==> src/rtl/esdi_pkg.sv <==
`default_nettype none
// ============================================================================
// Module   : esdi_pkg
// Purpose  : Shared types and helpers for the ESDI serial command sequencer.
//            Provides the sequencer state encoding, the frame/data widths, and
//            the odd-parity helper used to build outgoing command frames.
// Revision : 1.0  initial release
// ============================================================================
package esdi_pkg;

    localparam int ESDI_FRAME_BITS = 17;
    localparam int ESDI_DATA_BITS  = 16;

    typedef enum logic [2:0] {
        ST_IDLE    = 3'd0,
        ST_C_SETUP = 3'd1,
        ST_C_REQ   = 3'd2,
        ST_C_REL   = 3'd3,
        ST_R_REQ   = 3'd4,
        ST_R_REL   = 3'd5,
        ST_FIN     = 3'd6
    } esdi_seq_state_t;

    // Parity bit that makes {d, p} contain an odd number of ones.
    function automatic logic esdi_odd_parity(input logic [ESDI_DATA_BITS-1:0] d);
        return ~^d;
    endfunction

endpackage
`default_nettype wire

==> src/rtl/esdi_sync.sv <==
`default_nettype none
// ============================================================================
// Module   : esdi_sync
// Purpose  : Multi-flop synchronizer for one asynchronous drive input.
// Ports    : clk      - destination clock
//            rst_n    - asynchronous active-low clear (all stages to 0)
//            i_async  - asynchronous input
//            o_sync   - synchronized output, SYNC_STAGES cycles of latency
// Revision : 1.0  initial release
// ============================================================================
module esdi_sync #(
    parameter int SYNC_STAGES = 2
) (
    input  logic clk,
    input  logic rst_n,
    input  logic i_async,
    output logic o_sync
);

    logic [SYNC_STAGES-1:0] r_sync;

    always_ff @(posedge clk or negedge rst_n) begin
        if (!rst_n) begin
            r_sync <= '0;
        end else begin
            r_sync <= {r_sync[SYNC_STAGES-2:0], i_async};
        end
    end

    assign o_sync = r_sync[SYNC_STAGES-1];

endmodule
`default_nettype wire

==> src/rtl/esdi_cmd_sequencer.sv <==
`default_nettype none
// ============================================================================
// Module   : esdi_cmd_sequencer
// Purpose  : Shifts a 16-bit command plus odd parity MSB-first to an ESDI
//            drive, one bit per transfer_req/transfer_ack handshake, and
//            optionally clocks in a 17-bit configuration/status response.
// Ports    : clk, rst_n            - clock, asynchronous active-low reset
//            cmd_valid/cmd_ready   - command accept handshake (SoC side)
//            cmd_word              - command bits, bit 15 sent first
//            cmd_expect_resp       - read a status frame after the command
//            done                  - one-cycle completion/abort pulse
//            resp_word             - received status bits [16:1], held
//            resp_parity_err       - status frame failed odd parity, held
//            timeout_err           - transaction aborted by timeout, held
//            esdi_transfer_req     - handshake request to the drive
//            esdi_command_data     - serial command bit to the drive
//            esdi_transfer_ack     - drive acknowledge (asynchronous)
//            esdi_confstat_data    - serial status bit (asynchronous)
// Revision : 1.0  initial release
// ============================================================================
module esdi_cmd_sequencer
    import esdi_pkg::*;
#(
    parameter int TIMEOUT_CYCLES = 65535,
    parameter int SYNC_STAGES    = 2
) (
    input  logic        clk,
    input  logic        rst_n,
    input  logic        cmd_valid,
    output logic        cmd_ready,
    input  logic [15:0] cmd_word,
    input  logic        cmd_expect_resp,
    output logic        done,
    output logic [15:0] resp_word,
    output logic        resp_parity_err,
    output logic        timeout_err,
    output logic        esdi_transfer_req,
    output logic        esdi_command_data,
    input  logic        esdi_transfer_ack,
    input  logic        esdi_confstat_data
);

    localparam int               c_cnt_w      = $clog2(TIMEOUT_CYCLES + 1);
    // The abort fires on the edge where the phase count would reach
    // TIMEOUT_CYCLES, so req drops exactly TIMEOUT_CYCLES cycles after rising.
    localparam logic [c_cnt_w-1:0] c_cnt_last = c_cnt_w'(TIMEOUT_CYCLES - 1);
    localparam logic [c_cnt_w-1:0] c_cnt_one  = c_cnt_w'(1);
    localparam logic [4:0]       c_frame_bits = 5'(ESDI_FRAME_BITS);

    // ------------------------------------------------------------------
    // Synchronized drive inputs
    // ------------------------------------------------------------------
    logic w_ack_s;
    logic w_cs_s;

    esdi_sync #(.SYNC_STAGES(SYNC_STAGES)) u_sync_ack (
        .clk     (clk),
        .rst_n   (rst_n),
        .i_async (esdi_transfer_ack),
        .o_sync  (w_ack_s)
    );

    esdi_sync #(.SYNC_STAGES(SYNC_STAGES)) u_sync_cs (
        .clk     (clk),
        .rst_n   (rst_n),
        .i_async (esdi_confstat_data),
        .o_sync  (w_cs_s)
    );

    // ------------------------------------------------------------------
    // State and datapath registers
    // ------------------------------------------------------------------
    esdi_seq_state_t r_state;
    esdi_seq_state_t w_state_nxt;

    logic [16:0]        r_shift;
    logic [16:0]        r_resp_sr;
    logic [4:0]         r_bit_cnt;
    logic [c_cnt_w-1:0] r_phase_cnt;
    logic               r_expect_resp;

    logic               r_cmd_ready;
    logic               r_done;
    logic [15:0]        r_resp_word;
    logic               r_parity_err;
    logic               r_timeout_err;
    logic               r_req;
    logic               r_cmd_data;

    logic               w_accept;
    logic               w_phase_active;
    logic               w_expired;
    logic               w_abort;
    logic [16:0]        w_shift_nxt;
    logic               w_ready_nxt;
    logic               w_req_nxt;
    logic               w_done_nxt;
    logic               w_cmd_data_nxt;

    assign w_accept       = cmd_valid && r_cmd_ready;
    assign w_phase_active = (r_state == ST_C_REQ) || (r_state == ST_C_REL) ||
                            (r_state == ST_R_REQ) || (r_state == ST_R_REL);
    assign w_expired      = w_phase_active && (r_phase_cnt == c_cnt_last);

    // ------------------------------------------------------------------
    // FSM: state register
    // ------------------------------------------------------------------
    always_ff @(posedge clk or negedge rst_n) begin
        if (!rst_n) begin
            r_state <= ST_IDLE;
        end else begin
            r_state <= w_state_nxt;
        end
    end

    // ------------------------------------------------------------------
    // FSM: next-state logic. Handshake progress wins over an expiring
    // phase counter on the same cycle.
    // ------------------------------------------------------------------
    always_comb begin
        w_state_nxt = r_state;
        w_abort     = 1'b0;
        case (r_state)
            ST_IDLE: begin
                if (w_accept) begin
                    w_state_nxt = ST_C_SETUP;
                end
            end
            ST_C_SETUP: begin
                w_state_nxt = ST_C_REQ;
            end
            ST_C_REQ: begin
                if (w_ack_s) begin
                    w_state_nxt = ST_C_REL;
                end else if (w_expired) begin
                    w_state_nxt = ST_FIN;
                    w_abort     = 1'b1;
                end
            end
            ST_C_REL: begin
                if (!w_ack_s) begin
                    if (r_bit_cnt == c_frame_bits - 5'd1) begin
                        w_state_nxt = r_expect_resp ? ST_R_REQ : ST_FIN;
                    end else begin
                        w_state_nxt = ST_C_SETUP;
                    end
                end else if (w_expired) begin
                    w_state_nxt = ST_FIN;
                    w_abort     = 1'b1;
                end
            end
            ST_R_REQ: begin
                if (w_ack_s) begin
                    w_state_nxt = ST_R_REL;
                end else if (w_expired) begin
                    w_state_nxt = ST_FIN;
                    w_abort     = 1'b1;
                end
            end
            ST_R_REL: begin
                if (!w_ack_s) begin
                    w_state_nxt = (r_bit_cnt == c_frame_bits) ? ST_FIN : ST_R_REQ;
                end else if (w_expired) begin
                    w_state_nxt = ST_FIN;
                    w_abort     = 1'b1;
                end
            end
            ST_FIN: begin
                w_state_nxt = ST_IDLE;
            end
            default: begin
                w_state_nxt = ST_IDLE;
            end
        endcase
    end

    // ------------------------------------------------------------------
    // FSM: output logic. Outputs are registered, so each is computed from
    // the state being entered.
    // ------------------------------------------------------------------
    always_comb begin
        w_shift_nxt = r_shift;
        if (w_accept) begin
            w_shift_nxt = {cmd_word, esdi_odd_parity(cmd_word)};
        end else if ((r_state == ST_C_REL) && !w_ack_s) begin
            w_shift_nxt = {r_shift[15:0], 1'b0};
        end

        w_ready_nxt = (w_state_nxt == ST_IDLE) && !w_ack_s;
        w_req_nxt   = (w_state_nxt == ST_C_REQ) || (w_state_nxt == ST_R_REQ);
        w_done_nxt  = (w_state_nxt == ST_FIN);

        // Data is presented in C_SETUP and held until the bit's ack falls.
        case (w_state_nxt)
            ST_C_SETUP: w_cmd_data_nxt = w_shift_nxt[16];
            ST_C_REQ,
            ST_C_REL:   w_cmd_data_nxt = r_cmd_data;
            default:    w_cmd_data_nxt = 1'b0;
        endcase
    end

    // ------------------------------------------------------------------
    // Datapath and output registers
    // ------------------------------------------------------------------
    always_ff @(posedge clk or negedge rst_n) begin
        if (!rst_n) begin
            r_shift       <= '0;
            r_resp_sr     <= '0;
            r_bit_cnt     <= '0;
            r_phase_cnt   <= '0;
            r_expect_resp <= 1'b0;
            r_cmd_ready   <= 1'b1;
            r_done        <= 1'b0;
            r_resp_word   <= '0;
            r_parity_err  <= 1'b0;
            r_timeout_err <= 1'b0;
            r_req         <= 1'b0;
            r_cmd_data    <= 1'b0;
        end else begin
            r_shift     <= w_shift_nxt;
            r_cmd_ready <= w_ready_nxt;
            r_req       <= w_req_nxt;
            r_done      <= w_done_nxt;
            r_cmd_data  <= w_cmd_data_nxt;

            if ((w_state_nxt != r_state) || !w_phase_active) begin
                r_phase_cnt <= '0;
            end else begin
                r_phase_cnt <= r_phase_cnt + c_cnt_one;
            end

            if (w_accept) begin
                r_expect_resp <= cmd_expect_resp;
                r_bit_cnt     <= '0;
                r_resp_sr     <= '0;
                r_resp_word   <= '0;
                r_parity_err  <= 1'b0;
                r_timeout_err <= 1'b0;
            end else begin
                case (r_state)
                    ST_C_REL: begin
                        // The counter restarts at 0 for the response frame.
                        if (!w_ack_s) begin
                            r_bit_cnt <= (r_bit_cnt == c_frame_bits - 5'd1) ?
                                         5'd0 : r_bit_cnt + 5'd1;
                        end
                    end
                    ST_R_REQ: begin
                        if (w_ack_s) begin
                            r_resp_sr <= {r_resp_sr[15:0], w_cs_s};
                            r_bit_cnt <= r_bit_cnt + 5'd1;
                        end
                    end
                    ST_R_REL: begin
                        if (!w_ack_s && (r_bit_cnt == c_frame_bits)) begin
                            r_resp_word  <= r_resp_sr[16:1];
                            r_parity_err <= ~^r_resp_sr;
                        end
                    end
                    default: begin
                    end
                endcase
                if (w_abort) begin
                    r_timeout_err <= 1'b1;
                end
            end
        end
    end

    assign cmd_ready         = r_cmd_ready;
    assign done              = r_done;
    assign resp_word         = r_resp_word;
    assign resp_parity_err   = r_parity_err;
    assign timeout_err       = r_timeout_err;
    assign esdi_transfer_req = r_req;
    assign esdi_command_data = r_cmd_data;

endmodule
`default_nettype wire

==> config.mk <==
export PLATFORM = ihp-sg13g2
export DESIGN_NAME = esdi_cmd_sequencer
export DESIGN_NICKNAME = d
export VERILOG_FILES = /design/src/rtl/esdi_pkg.sv /design/src/rtl/esdi_sync.sv /design/src/rtl/esdi_cmd_sequencer.sv
export SDC_FILE = /design/constraint.sdc
export NUM_CORES = 1
export LEC_CHECK = 0
export BUFFER_PORTS_ARGS = -buffer_cell sg13g2_buf_2
export CORE_MARGIN = 35
export CORE_UTILIZATION = 55
export DETAILED_ROUTE_END_ITERATION = 8
export PLACE_DENSITY = 0.77
export SYNTH_ARGS = -nofsm -noshare
export SYNTH_HDL_FRONTEND = slang
export SYNTH_SLANG_ARGS = --single-unit
export TNS_END_PERCENT = 10
==> constraint.sdc <==
create_clock -name clk -period 2.15 [get_ports clk]
set_input_delay 0.1075 -clock clk [delete_from_list [all_inputs] [get_ports clk]]
set_output_delay 0.1075 -clock clk [all_outputs]
set_load 0.005 [all_outputs]
# Word level (Yosys, flattened, before mapping)
# Index checks and enable logic that the tools add are counted.
# classes
n_reduce_logical	29
n_mux	34
shifts	0
bitwise	0
addsub	2
eq_ne	16
multipliers	0
magnitude_cmp	0
n_div	0
# op_table
cell	count
2-to-1 mux 17 bit	5
2-to-1 mux 16 bit	4
2-to-1 mux 3 bit	7
2-to-1 mux 5 bit	4
one-hot mux 3 bit (6 select lines)	1
XNOR reduction 17 bit	1
adder 16 x 1 -> 16 bit (second input constant)	1
== test 16 bit (second input constant)	1
XNOR reduction 16 bit	1
== test 3 x 2 -> 1 bit (second input constant)	4
== test 3 bit (second input constant)	4
nonzero test 2 bit	6
== test 5 bit (second input constant)	2
one-hot mux 5 bit (2 select lines)	1
2-to-1 mux 1 bit	8
== test 3 x 1 -> 1 bit (second input constant)	2
logical NOT 3 bit	2
OR reduction 2 bit	3
adder 5 x 1 -> 5 bit (second input constant)	1
logical AND 1 bit	5
logical OR 1 bit	5
2-to-1 mux 2 bit	2
one-hot mux 1 bit (2 select lines)	2
AND reduction 2 bit	2
other kinds (6)	7
# totals
ram_bits	0
mem_bits_ro	0
latchBits	0
n_memories	0
reg_bits	85

# Logic depth before layout (Yosys ltp)
# Gate-level depths: netlist of run 1.
# logic_depth
ltp_word	11
ltp_mapped	10
ltp_nobuf	6

# Modules after synthesis
# A second synthesis of run 1 with hierarchy kept.
# hier_totals
hier_cells	414
hier_area_um2	7625.9
# modules_own_cells
module	cells_each	instances	area_per_inst_um2
esdi_cmd_sequencer	410	1	7429.9
esdi_sync	2	2	98.0

# Worst setup path after synthesis of run 1
# Ideal clock, no wire load.
# synth_timing
path_kind	reg2reg
start	reg r_state[2]
end	reg r_phase_cnt[10]
setup_time_ns	0.116
path_stages_with_launch	10
path_slack_ns	0.918
t_arrival_ns	1.116
n_path_buf	4
required_ns	2.034
synth_period_minus_slack_ns	1.232
path_cell_list	dfrbpq_1 -> buf_4 -> nor2b_1 -> buf_8 -> o21ai_1 -> or2_2 -> a221oi_1 -> buf_4 -> buf_16 -> and2_1
# synth_between
elab_chain_cells	11
word_cells_on_any_way	21
# synth_rtl
item	line_no	source
from (decl)	esdi_cmd_sequencer.sv:73	esdi_seq_state_t r_state;
from (signal assigned)	esdi_cmd_sequencer.sv:112	r_state <= w_state_nxt;
== test 3 x 2 -> 1 bit	esdi_cmd_sequencer.sv:101, esdi_cmd_sequencer.sv:123	
logical OR 1 bit (2 in series)	esdi_cmd_sequencer.sv:101	assign w_phase_active = (r_state == ST_C_REQ) || (r_state == ST_C_REL) ||
logical OR 1 bit	esdi_cmd_sequencer.sv:102	(r_state == ST_R_REQ) || (r_state == ST_R_REL);
logical AND 1 bit	esdi_cmd_sequencer.sv:103	assign w_expired = w_phase_active && (r_phase_cnt == c_cnt_last);
2-to-1 mux 3 bit	n/a	
2-to-1 mux 3 bit, on equally long branches	n/a	
one-hot mux 3 bit (6 select lines)	esdi_cmd_sequencer.sv:123	case (r_state)
inequality test 3 bit	esdi_cmd_sequencer.sv:226	if ((w_state_nxt != r_state) || !w_phase_active) begin
logical OR 1 bit *	esdi_cmd_sequencer.sv:226	
2-to-1 mux 16 bit *	esdi_cmd_sequencer.sv:226	
to (signal assigned)	esdi_cmd_sequencer.sv:229	r_phase_cnt <= r_phase_cnt + c_cnt_one;
to (decl)	esdi_cmd_sequencer.sv:79	logic [c_cnt_w-1:0] r_phase_cnt;
# Every way passes the cells marked *; elsewhere a longest branch is shown, timed or not.
# A chain may end at the register's enable or synchronous reset.

# Worst setup path in the final report of run 1
# layout_timing
start	reg r_state[1]
end	reg r_shift[1]
# layout_between
elab_chain_cells	3
# layout_rtl
item	line_no	source
== test 3 x 2 -> 1 bit	esdi_cmd_sequencer.sv:185	end else if ((r_state == ST_C_REL) && !w_ack_s) begin
logical AND 1 bit	esdi_cmd_sequencer.sv:185	
nonzero test 2 bit (no source line)	n/a	
to (signal assigned)	esdi_cmd_sequencer.sv:220	r_shift <= w_shift_nxt;
to (decl)	esdi_cmd_sequencer.sv:76	logic [16:0] r_shift;
# No other way between the ends.

==> metrics, run 1 <==
Worst path max stage delay 0.24 ns; PortBufs 43; vias in the first global route between 3000 and 4000; wire per inst 25.57 um; Crit path max-delay family buffers and inverters; post-route setup slack between 0.5 and 0.6 ns; worst-margin pin slew between 0.4 and 0.5 ns; Slew Limit Headroom between 80% and 90%; RSZ-0062 raised after global routing no; CTS sink cnt 85; Final Hold Violating Endpoints 0; initial antenna violation count 0; Metal2 Track Usage GR between 10% and 20%; I/O Pins 44; Tmin final around 1.6 ns; worst path cell trace nor2b_2, and2_1, buf_1, buf_1, buf_1, mux2_1, mux2_1; DP HPWL around 10000 um; CTS max path bufs 2; Area contributors post-synth dfrbpq_1 53%, mux2_1 7.7%, nand2_1 7.5%, xnor2_1 7.4%, a21oi_1 4.1%; RD Place Congestion a little under 0.5; Post-Place Setup Slack about 0.53 ns; WL Metal3 ~5700 um; gr ovfl total 0; core area between 10000 and 15000 sq um; worst-path fanout max 8; Inserted Clock Buffers 17; CTS H-Tree Depth 4; first-pass GRT wire length 21640 um; status finished with violations; Seq/Total Area, Yosys ~53%; Worst setup EP type flip-flop; clock-pin slew on the worst setup and hold paths about 0.040 ns; most numerous cell in the Yosys netlist dfrbpq_1; WL Metal2 7463 um; final wirelength about 13000 um; Critical Path Start Type flip-flop; Hold WC Path Type input port to asynchronous set/reset pin; cell taking the most area after synthesis dfrbpq_1; Internal between 4 and 5 mW; layout cell share with drive strength beyond 1 between 10% and 20%; P&R area growth vs syn 14.57%; Fillers 626; switching share of power 24.11%; clock power share 17.2%; DRC 0; post-CTS setup buffers 0; Comb pwr share 26.9%; Placement Rows 30; Net Sw Power roughly 1.4 mW; reg2reg start r_state[1]$_DFF_PN0_; mapped cell area a little under 8000 sq um; leakage power 345.7 nW; vias per std cell a little under 6; Max Fclk 615.6 MHz; max-fanout violation count 1; total number of vias 3132; slowest stage cell, crit path buf_1; Pre-Repair DR Iteration Count 4; Yosys reg bits 85; Max Slew Vio Count 0; yosys warns 1; Syn Inst Count 423; CP required 2.37 ns; remaining antenna violation count 0; count of cell types in the netlist 35; Max Cap Viol 0; sequential power share 55.9%; Initial Util between 50% and 60%; VDD IR max 0.01925 V; Root Buffer buf_4; critical path arrival 1.85 ns; Clock Skew 0.003477 ns; DIE HEIGHT roughly 190 um; worst skew pair latency between 0.3 and 0.4 ns; CP dominant cell by count buf_1; Metal3 Usage GRT slightly below 8%; Yosys top cell area share 53.24%; Final Cycle Share 75.55%; final net count 540; Synth Area per Inst between 15 and 20 sq um; Die X ~190 um; largest net degree at the start of global routing 17; gr busiest metal Metal2; crit path from r_state[1]$_DFF_PN0_; Commonest cells post-synth 85 x dfrbpq_1, 81 x nand2_1, 40 x xnor2_1; reg2reg setup slack between 0.5 and 0.6 ns; setup TNS 0 ns; worst path bufs/invs 3; gr usage total ~5.1%; ANT cells 0; Die ar. between 30000 and 40000 sq um; GR Layer Usage Metal4 less than 1%; Post-Syn Nets 445; ys flop type dfrbpq_1; initial DRC count 150; Crit Path Category flip-flop to flip-flop; failing checks fanout limit; Taps Inserted 0; PD cells about 640 nW/um^2; Metal4 wire len roughly 310 um; final setup vio count 0; CTS tree done
-- layout by cell type, fill, tap and decap left out, types with 3 or more instances in the layout --
cell            n
nor4_1          4
dlygate4sd3_1  20
a221oi_1        4
a21o_1          3
buf_1          40
dfrbpq_1       85
and2_1         19
nor2b_1        10
nand3_1        12
mux2_1         33
nor2_1         14
inv_1          20
buf_2          43
xnor2_1        40
nand2_1        81
nand4_1         6
o21ai_1         7
a21oi_1        35
buf_8          16
xor2_1         11
-- cells by family after synthesis --
family	synth area share, %
xor gates and xnor gates	9.464
buffers and inverters	4.709
and+or+nand+nor	18.84
DFF	53.24
AOI/OAI and AO/OA	6.101
muxes	7.655
-- power by group through the flow --
stage	clock network (mW)	logic, mW	registers [mW]
6_report	0.979	1.54	3.19
5_1_grt	1.06	1.70	3.24
4_1_cts	1.00	1.56	3.19
3_5_place_dp	0	1.53	3.22
3_3_place_gp	0	1.49	3.19
2_1_floorplan	0	1.26	3.12
-- stage by stage --
stage / util, % / power, mW / area [sq um] / cells / hold WS, ns
global route: 66.38 / 6.002 / 8961 / 527 / 0.01042
detailed placement: 60.62 / 4.743 / 8183 / 479 / 0.1842
global placement: 60.62 / 4.682 / 8183 / 479 / 0.1849
floorplan: - / 4.380 / 7822 / 423 / 0.1397
CTS: 66.38 / 5.754 / 8961 / 527 / 0.01674
finish: 66.38 / 5.704 / 8961 / 527 / 0.01375
-- timing repair --
action                    in CTS  in global routing
resized for setup              0                  0
hold endpoints to repair      20                  0
hold buffers                  20                  0
-- final timing paths --
check,cells past startpoint,end
worst max-delay path,7,r_shift[1]$_DFFE_PN0P_
worst min-delay path,1,r_resp_sr[0]$_DFFE_PN0P_
worst max register to register,7,r_shift[1]$_DFFE_PN0P_
worst min register to register,0,u_sync_cs.r_sync[1]$_DFF_PN0_
max in group asynchronous,4,r_resp_sr[5]$_DFFE_PN0P_
min in group clk,0,u_sync_cs.r_sync[1]$_DFF_PN0_
-- state kept, by name (all words and copies together) (netlist names), 2 cells and up --
name	count
r_state	3
u_sync_cs.r_sync	2
r_shift	17
u_sync_ack.r_sync	2
r_resp_sr	17
r_phase_cnt	16
r_bit_cnt	5
resp_word	16
-- routing by layer --
| metal | up-vias | share of wire, % |
|---|---|---|
| Metal4 | 2 | 2.3 |
| Metal2 | 1409 | 55 |
| Metal3 | 49 | 42 |
| Metal5 | - | 0.030 |
| Metal1 | 1672 | - |
-- layout make-up --
cell class	instances	area [sq um]	share of cell area, %
Clock inverter	11	59.88	0.6682
Sequential cell	85	4164	46.47
Multi-Input combinational cell	302	3290	36.71
Inverter	9	48.99	0.5467
Clock buffer	17	391.9	4.373
Timing Repair Buffer	103	1007	11.24
Note: power is estimated with default switching activity, not from simulation.
==> run 2, diff against run 1 <==
- clock period: 2.15 -> 1.5 ns (I/O delays scaled with it)
==> run 2 against run 1 <==
The flow still finishes with violations (fanout limit). Combinational power rose by 46%. Cell count rose by 1.3%. Die area did not move. Power rose by 44%. Clock-buffer cell count did not move. Fmax rose by 18%. Non-clock buffer count rose by 7. Worst hold slack improved by 0.11 ns. Critical path depth rose by 1. Largest cell class unchanged. Register-to-register slack got worse by 0.41 ns. Core utilization rose by 0.54 points. Wire length rose by 0.32%.
==> metrics, run 2 (synthesis gave the netlist of run 1 again) <==
CTS tree done; DRC 0 (unchanged); setup TNS 0 ns (unchanged); Inserted Clock Buffers 17 (unchanged); fin area 9034 sq um (+0.81%); Slew Limit Headroom 86.21% (+5.1 points); status finished with violations; vias in the first global route 3281 (-1.6%); layout cell share with drive strength beyond 1 13.86% (+0.76 points); initial antenna violation count 0 (unchanged); critical path arrival 1.60 ns (-0.25 ns); largest net degree at the start of global routing 17 (unchanged); CP required 1.72 ns (-0.65 ns); Max Fclk 724.6 MHz (+18%); remaining antenna violation count 0 (unchanged); max-fanout violation count 1 (unchanged); Initial Util 57.94% (unchanged); worst-margin pin slew 0.3458 ns (-0.1272 ns); RD Place Congestion 0.4886 (-1.6%); Reg2Reg Depth 8 (+1); gr ovfl total 0 (unchanged); PortBufs 43 (unchanged); Root Buffer buf_4; Taps Inserted 0 (unchanged); core area 13500 sq um (unchanged); Max Slew Vio Count 0 (unchanged); total number of vias 3149 (+0.54%); first-pass GRT wire length 21250 um (-1.8%); CTS max path bufs 2 (unchanged); Worst setup EP type flip-flop; Final Cycle Share 92.00% (+16 points); Die ar. 35820 sq um (unchanged); WL Metal3 5543 um (-2.8%); highest routed layer Metal5; Final Hold Violating Endpoints 0 (unchanged); sequential power share 55.5% (-0.4 points); Pre-Repair DR Iteration Count 4 (unchanged); Die X 189.3 um (unchanged); P&R area growth vs syn 15.50%; Post-Place Setup Slack 0.09816 ns (-0.4364 ns); worst-path fanout max 8 (unchanged); PD cells 910.6 nW/um^2 (+43%); final net count 547 (+1.3%); Largest regs r_resp_sr: 17 flops, r_shift: 17 flops; most frequent cells in the layout 85 x dfrbpq_1, 81 x nand2_1, 45 x buf_2, 43 x buf_1, 40 x xnor2_1; Internal 6.225 mW (+44%); Tmin final 1.380 ns (-0.2444 ns); DP HPWL 10070 um (-1.8%); Max Cap Viol 0 (unchanged); WL Metal2 7613 um (+2.0%); CTS H-Tree Depth 4 (unchanged); final wirelength 13520 um (+0.32%); wire per inst 25.32 um (-1.0%); DIE HEIGHT 189.3 um (unchanged); failing checks fanout limit; clock-pin slew on the worst setup and hold paths 0.04 ns (about the same); Crit Path Category flip-flop to flip-flop; Tot Pwr 8.226 mW (+44%); ANT cells 0 (unchanged); CTS sink cnt 85 (unchanged); Placement Rows 30 (unchanged); switching share of power 24.33% (+0.22 points); Placed Instance Area 8252 sq um (+0.84%); leakage power 343.7 nW (-0.60%); VDD IR max 0.01257 V (-35%); post-CTS setup buffers 0 (unchanged); Net Sw Power 2.001 mW (+46%); Comb pwr share 27.4% (+0.5 points); final setup vio count 0 (unchanged); Clock Skew 0.01175 ns (+0.008278 ns); post-route setup slack 0.1199 ns (-0.4056 ns); worst skew pair latency 0.34 ns (about the same); Critical Path Start Type flip-flop; most common cell after layout, fill and taps aside dfrbpq_1; clock power share 17.1% (about the same); initial DRC count 139 (-7.3%); Metal4 wire len 359 um (+17%); vias per std cell 5.897 (-0.78%); gr usage total 5.064% (-0.077 points); Hold WC Path Type input port to asynchronous set/reset pin; RSZ-0062 raised after global routing no; I/O Pins 44 (unchanged)
[run 2: cell count changes in the layout (fill, tap and decap cells not counted), sizes merged]
cell,previous run,this run
buf,100,107
[run 2: final cells by class]
| cell class | count | area [sq um] |
|---|---|---|
| Clock buffer | 17 | 391.9 |
| Clock inverter | 11 | 59.88 |
| Fill cell | 607 | 4465 |
| Inverter | 9 | 48.99 |
| Multi-Input combinational cell | 302 | 3293 |
| Sequential cell | 85 | 4164 |
| Timing Repair Buffer | 110 | 1076 |
[run 2: timing repair]
item / CTS / global route
hold buffers: 20 / 0
hold endpoints to repair: 20 / 0
endpoints found under the setup margin: 0 / 5
gates resized for setup: 0 / 1
[run 2: path summary, 6_finish.rpt]
check | start | end | slack [ns]
worst max-delay path | r_state[0]$_DFF_PN0_ | r_phase_cnt[9]$_DFF_PN0_ | 0.12
worst min-delay path | rst_n | r_resp_sr[4]$_DFFE_PN0P_ | 0.12
worst max register to register | r_state[0]$_DFF_PN0_ | r_phase_cnt[9]$_DFF_PN0_ | 0.12
worst min register to register | u_sync_ack.r_sync[0]$_DFF_PN0_ | u_sync_ack.r_sync[1]$_DFF_PN0_ | 0.19
max in group asynchronous | rst_n | r_phase_cnt[8]$_DFF_PN0_ | 0.97
min in group clk | u_sync_ack.r_sync[0]$_DFF_PN0_ | u_sync_ack.r_sync[1]$_DFF_PN0_ | 0.19
[run 2: worst max-delay path, cell delays in order, from the launching register on]
cell and delay, ns:
dfrbpq_1 0.19, buf_1 0.12, nor2_1 0.13, nor4_1 0.07
o21ai_1 0.14, nand3_1 0.11, a221oi_1 0.19, buf_1 0.20
and2_1 0.12
[run 2: per-stage QoR]
stage / hold WS, ns / instances / util, %
finish: 0.1226 / 534 / 66.92
global route: 0.1115 / 534 / 66.92
CTS: 0.1183 / 534 / 66.90
detailed placement: 0.1667 / 486 / 61.13
global placement: 0.1664 / 486 / 61.13
floorplan: 0.1072 / 423 / -
[run 2: per-layer routing]
| layer | global-route usage, % | vias up |
|---|---|---|
| Metal1 | - | 1693 |
| Metal2 | 13.10 | 1396 |
| Metal3 | 7.666 | 58 |
| Metal4 | 0.04784 | 2 |
| Metal5 | 0 | - |
[run 2: power groups by stage]
| stage | Clock [mW] | Combinational, mW | Sequential, mW |
|---|---|---|---|
| final | 1.41 | 2.25 | 4.56 |
| after global routing | 1.53 | 2.49 | 4.63 |
| after detailed placement | 0 | 2.22 | 4.61 |
| after floorplan | 0 | 1.81 | 4.47 |
| after CTS | 1.45 | 2.27 | 4.57 |
| after global placement | 0 | 2.16 | 4.57 |
==> run 3, diff against run 2 <==
- CORE_ASPECT_RATIO: not set -> 1.2
- CORE_UTILIZATION: 55 -> 45
- GPL_TIMING_DRIVEN: not set -> 0
- PLACE_DENSITY: 0.77 -> not set
==> run 3 against run 2 <==
The run still ends with fanout limit unresolved. Sequential share of layout area shrank 3.8 points. Critical path depth grew 4. Clock power is 67% higher. Register-to-register slack got worse by 0.09 ns. Critical path type unchanged. Largest cell class unchanged. Highest routed layer is now Metal4.
==> metrics, run 3 (synthesis gave the netlist of run 1 again) <==
status finished with violations; failing checks fanout limit; DIE HEIGHT 214.4 um (+13%); ANT cells 0 (unchanged); Final Cycle Share 97.74% (+5.7 points); Largest regs r_resp_sr: 17 flops, r_shift: 17 flops; Reg2Reg Depth 12 (+4); worst path bufs/invs 6 (+4); Crit path max-delay family buffers and inverters; hold depth 0; largest net degree at the start of global routing 17 (unchanged); initial DRC count 155 (+12%); Die X 190.4 um (+0.58%); Pre-Repair DR Iteration Count 4 (unchanged); Tmin final 1.466 ns (+0.08611 ns); CTS H-Tree Depth 4 (unchanged); vias per std cell 5.783 (-1.9%); reg2reg start r_state[2]$_DFF_PN0_; Max Cap Viol 0 (unchanged); critical path arrival 1.64 ns (+0.04 ns); gr ovfl total 0 (unchanged); DP HPWL 10520 um (+4.5%); I/O Pins 44 (unchanged); worst path cell trace buf_8, nor2b_2, buf_8, buf_8, and3_1, o21ai_1, nand3_1, a221oi_1, buf_4, buf_16, buf_16, and2_1; worst-path fanout max 8 (unchanged); RSZ-0062 raised after global routing yes; PD cells 975.8 nW/um^2 (+7.2%); final setup vio count 0 (unchanged); remaining antenna violation count 0 (unchanged); Inserted Clock Buffers 17 (unchanged); Post-Place Setup Slack -0.3523 ns (-0.4504 ns); Final Hold Violating Endpoints 0 (unchanged); wire per inst 25.12 um (-0.78%); Worst Hold Path EP u_sync_ack.r_sync[1]$_DFF_PN0_; core area 16780 sq um (+24%); Die ar. 40820 sq um (+14%); Crit Path Category flip-flop to flip-flop; Post-Layout Cell Count 561 (+5.1%); leakage power 505.9 nW (+47%); CTS sink cnt 85 (unchanged); Max Fclk 682.0 MHz (-5.9%); clock-pin slew on the worst setup and hold paths 0.03 ns (about the same); Hold WC Path Type flip-flop to flip-flop; PortBufs 43 (unchanged); most common cell after layout, fill and taps aside dfrbpq_1; CTS max path bufs 2 (unchanged); max-fanout violation count 1 (unchanged); Placement Rows 37 (+23%); slowest stage cell, crit path dfrbpq_1; final wirelength 14090 um (+4.2%); Initial Util 46.61% (-11 points); P&R area growth vs syn 25.79%; most frequent cells in the layout 84 x dfrbpq_1, 81 x nand2_1, 53 x buf_2, 47 x buf_1, 40 x xnor2_1; Slew Limit Headroom 88.72% (+2.5 points); hold path startpoint u_sync_ack.r_sync[0]$_DFF_PN0_; DRC 0 (unchanged); initial antenna violation count 0 (unchanged); final net count 574 (+4.9%); DP Cell Count 501 (+3.1%); Util after Layout 58.63% (-8.3 points); gr usage total 4.724% (-0.34 points); VDD IR max 0.03473 V (+180%); total number of vias 3244 (+3.0%); Clock Skew 0.02214 ns (+0.01038 ns); first-pass GRT wire length 22050 um (+3.8%); Max Slew Vio Count 0 (unchanged); layout cell share with drive strength beyond 1 17.83% (+4.0 points); Min Hold Slack 0.1976 ns (+0.07504 ns); Worst setup EP type flip-flop; Worst path max stage delay 0.18 ns (-0.02 ns); RD Place Congestion 0.5014 (+2.6%); R2R Path End r_phase_cnt[11]$_DFF_PN0_; vias in the first global route 3364 (+2.5%); CP dominant cell by count buf_8; CTS tree done; worst skew pair latency 0.31 ns (-0.03 ns); Taps Inserted 0 (unchanged); Critical Path Start Type flip-flop; CP required 1.67 ns (-0.05 ns); reg2reg setup slack 0.03 ns (-0.09 ns); setup TNS 0 ns (unchanged); post-route setup slack 0.03383 ns (-0.08611 ns); Root Buffer buf_8; worst-margin pin slew 0.2828 ns (-0.06295 ns)
-- run 3: cell count changes in the layout (fill, tap and decap cells not counted), moves of 4 or more --
cell / before / now
buf_1: 43 / 47
buf_16: 0 / 18
buf_2: 45 / 53
buf_4: 3 / 9
buf_8: 16 / 7
-- run 3: metal layers --
metal   global-route usage, %  wire, um  vias to the layer above
Metal5                      0         0                        -
Metal1                      -         -                     1751
Metal3                  7.056      5864                       53
Metal4                      0       346                        0
Metal2                  12.43      7881                     1440
-- run 3: worst max path at each step --
stage | start | end | slack (ns) | depth (start not counted)
after floorplan | r_state[2]$_DFF_PN0_ | r_phase_cnt[10]$_DFF_PN0_ | 0.27 | 9
after global routing | r_bit_cnt[3]$_DFFE_PN0P_ | r_phase_cnt[4]$_DFF_PN0_ | -0.04 | 9
after global placement | r_phase_cnt[10]$_DFF_PN0_ | r_phase_cnt[6]$_DFF_PN0_ | 0.09 | 8
after detailed placement | r_state[0]$_DFF_PN0_ | r_shift[5]$_DFFE_PN0P_ | -0.35 | 10
final | r_state[2]$_DFF_PN0_ | r_phase_cnt[11]$_DFF_PN0_ | 0.03 | 12
after CTS | r_state[2]$_DFF_PN0_ | r_phase_cnt[11]$_DFF_PN0_ | 0.001 | 12
-- run 3: per-stage QoR --
step,power (mW),area [sq um]
after floorplan,6.278,7822
after global placement,6.885,8212
after detailed placement,7.019,8466
after CTS,9.517,9709
after global routing,10.05,9839
final,9.601,9839
-- run 3: area by class of cell --
cell class	instances	area [sq um]
buffer	27	342.9
clock buffer	17	749.3
clock inverter	11	59.88
fill	879	6944
inverter	9	48.99
multi-input combinational	302	3304
sequential	85	4166
timing repair buffer	110	1168
-- run 3: timing repair --
item,4_1_cts,5_1_grt
pin swaps,5,4
gates resized for setup,16,14
hold buffers,20,0
setup buffers,7,5
endpoints found under the setup margin,46,37
endpoints found under the hold margin,20,0
-- run 3: report_power, final --
| part | internal, mW | switching, mW | total [mW] |
|---|---|---|---|
| clock network | 1.62 | 0.728 | 2.35 |
| registers | 4.19 | 0.332 | 4.52 |
| logic | 1.59 | 1.15 | 2.73 |
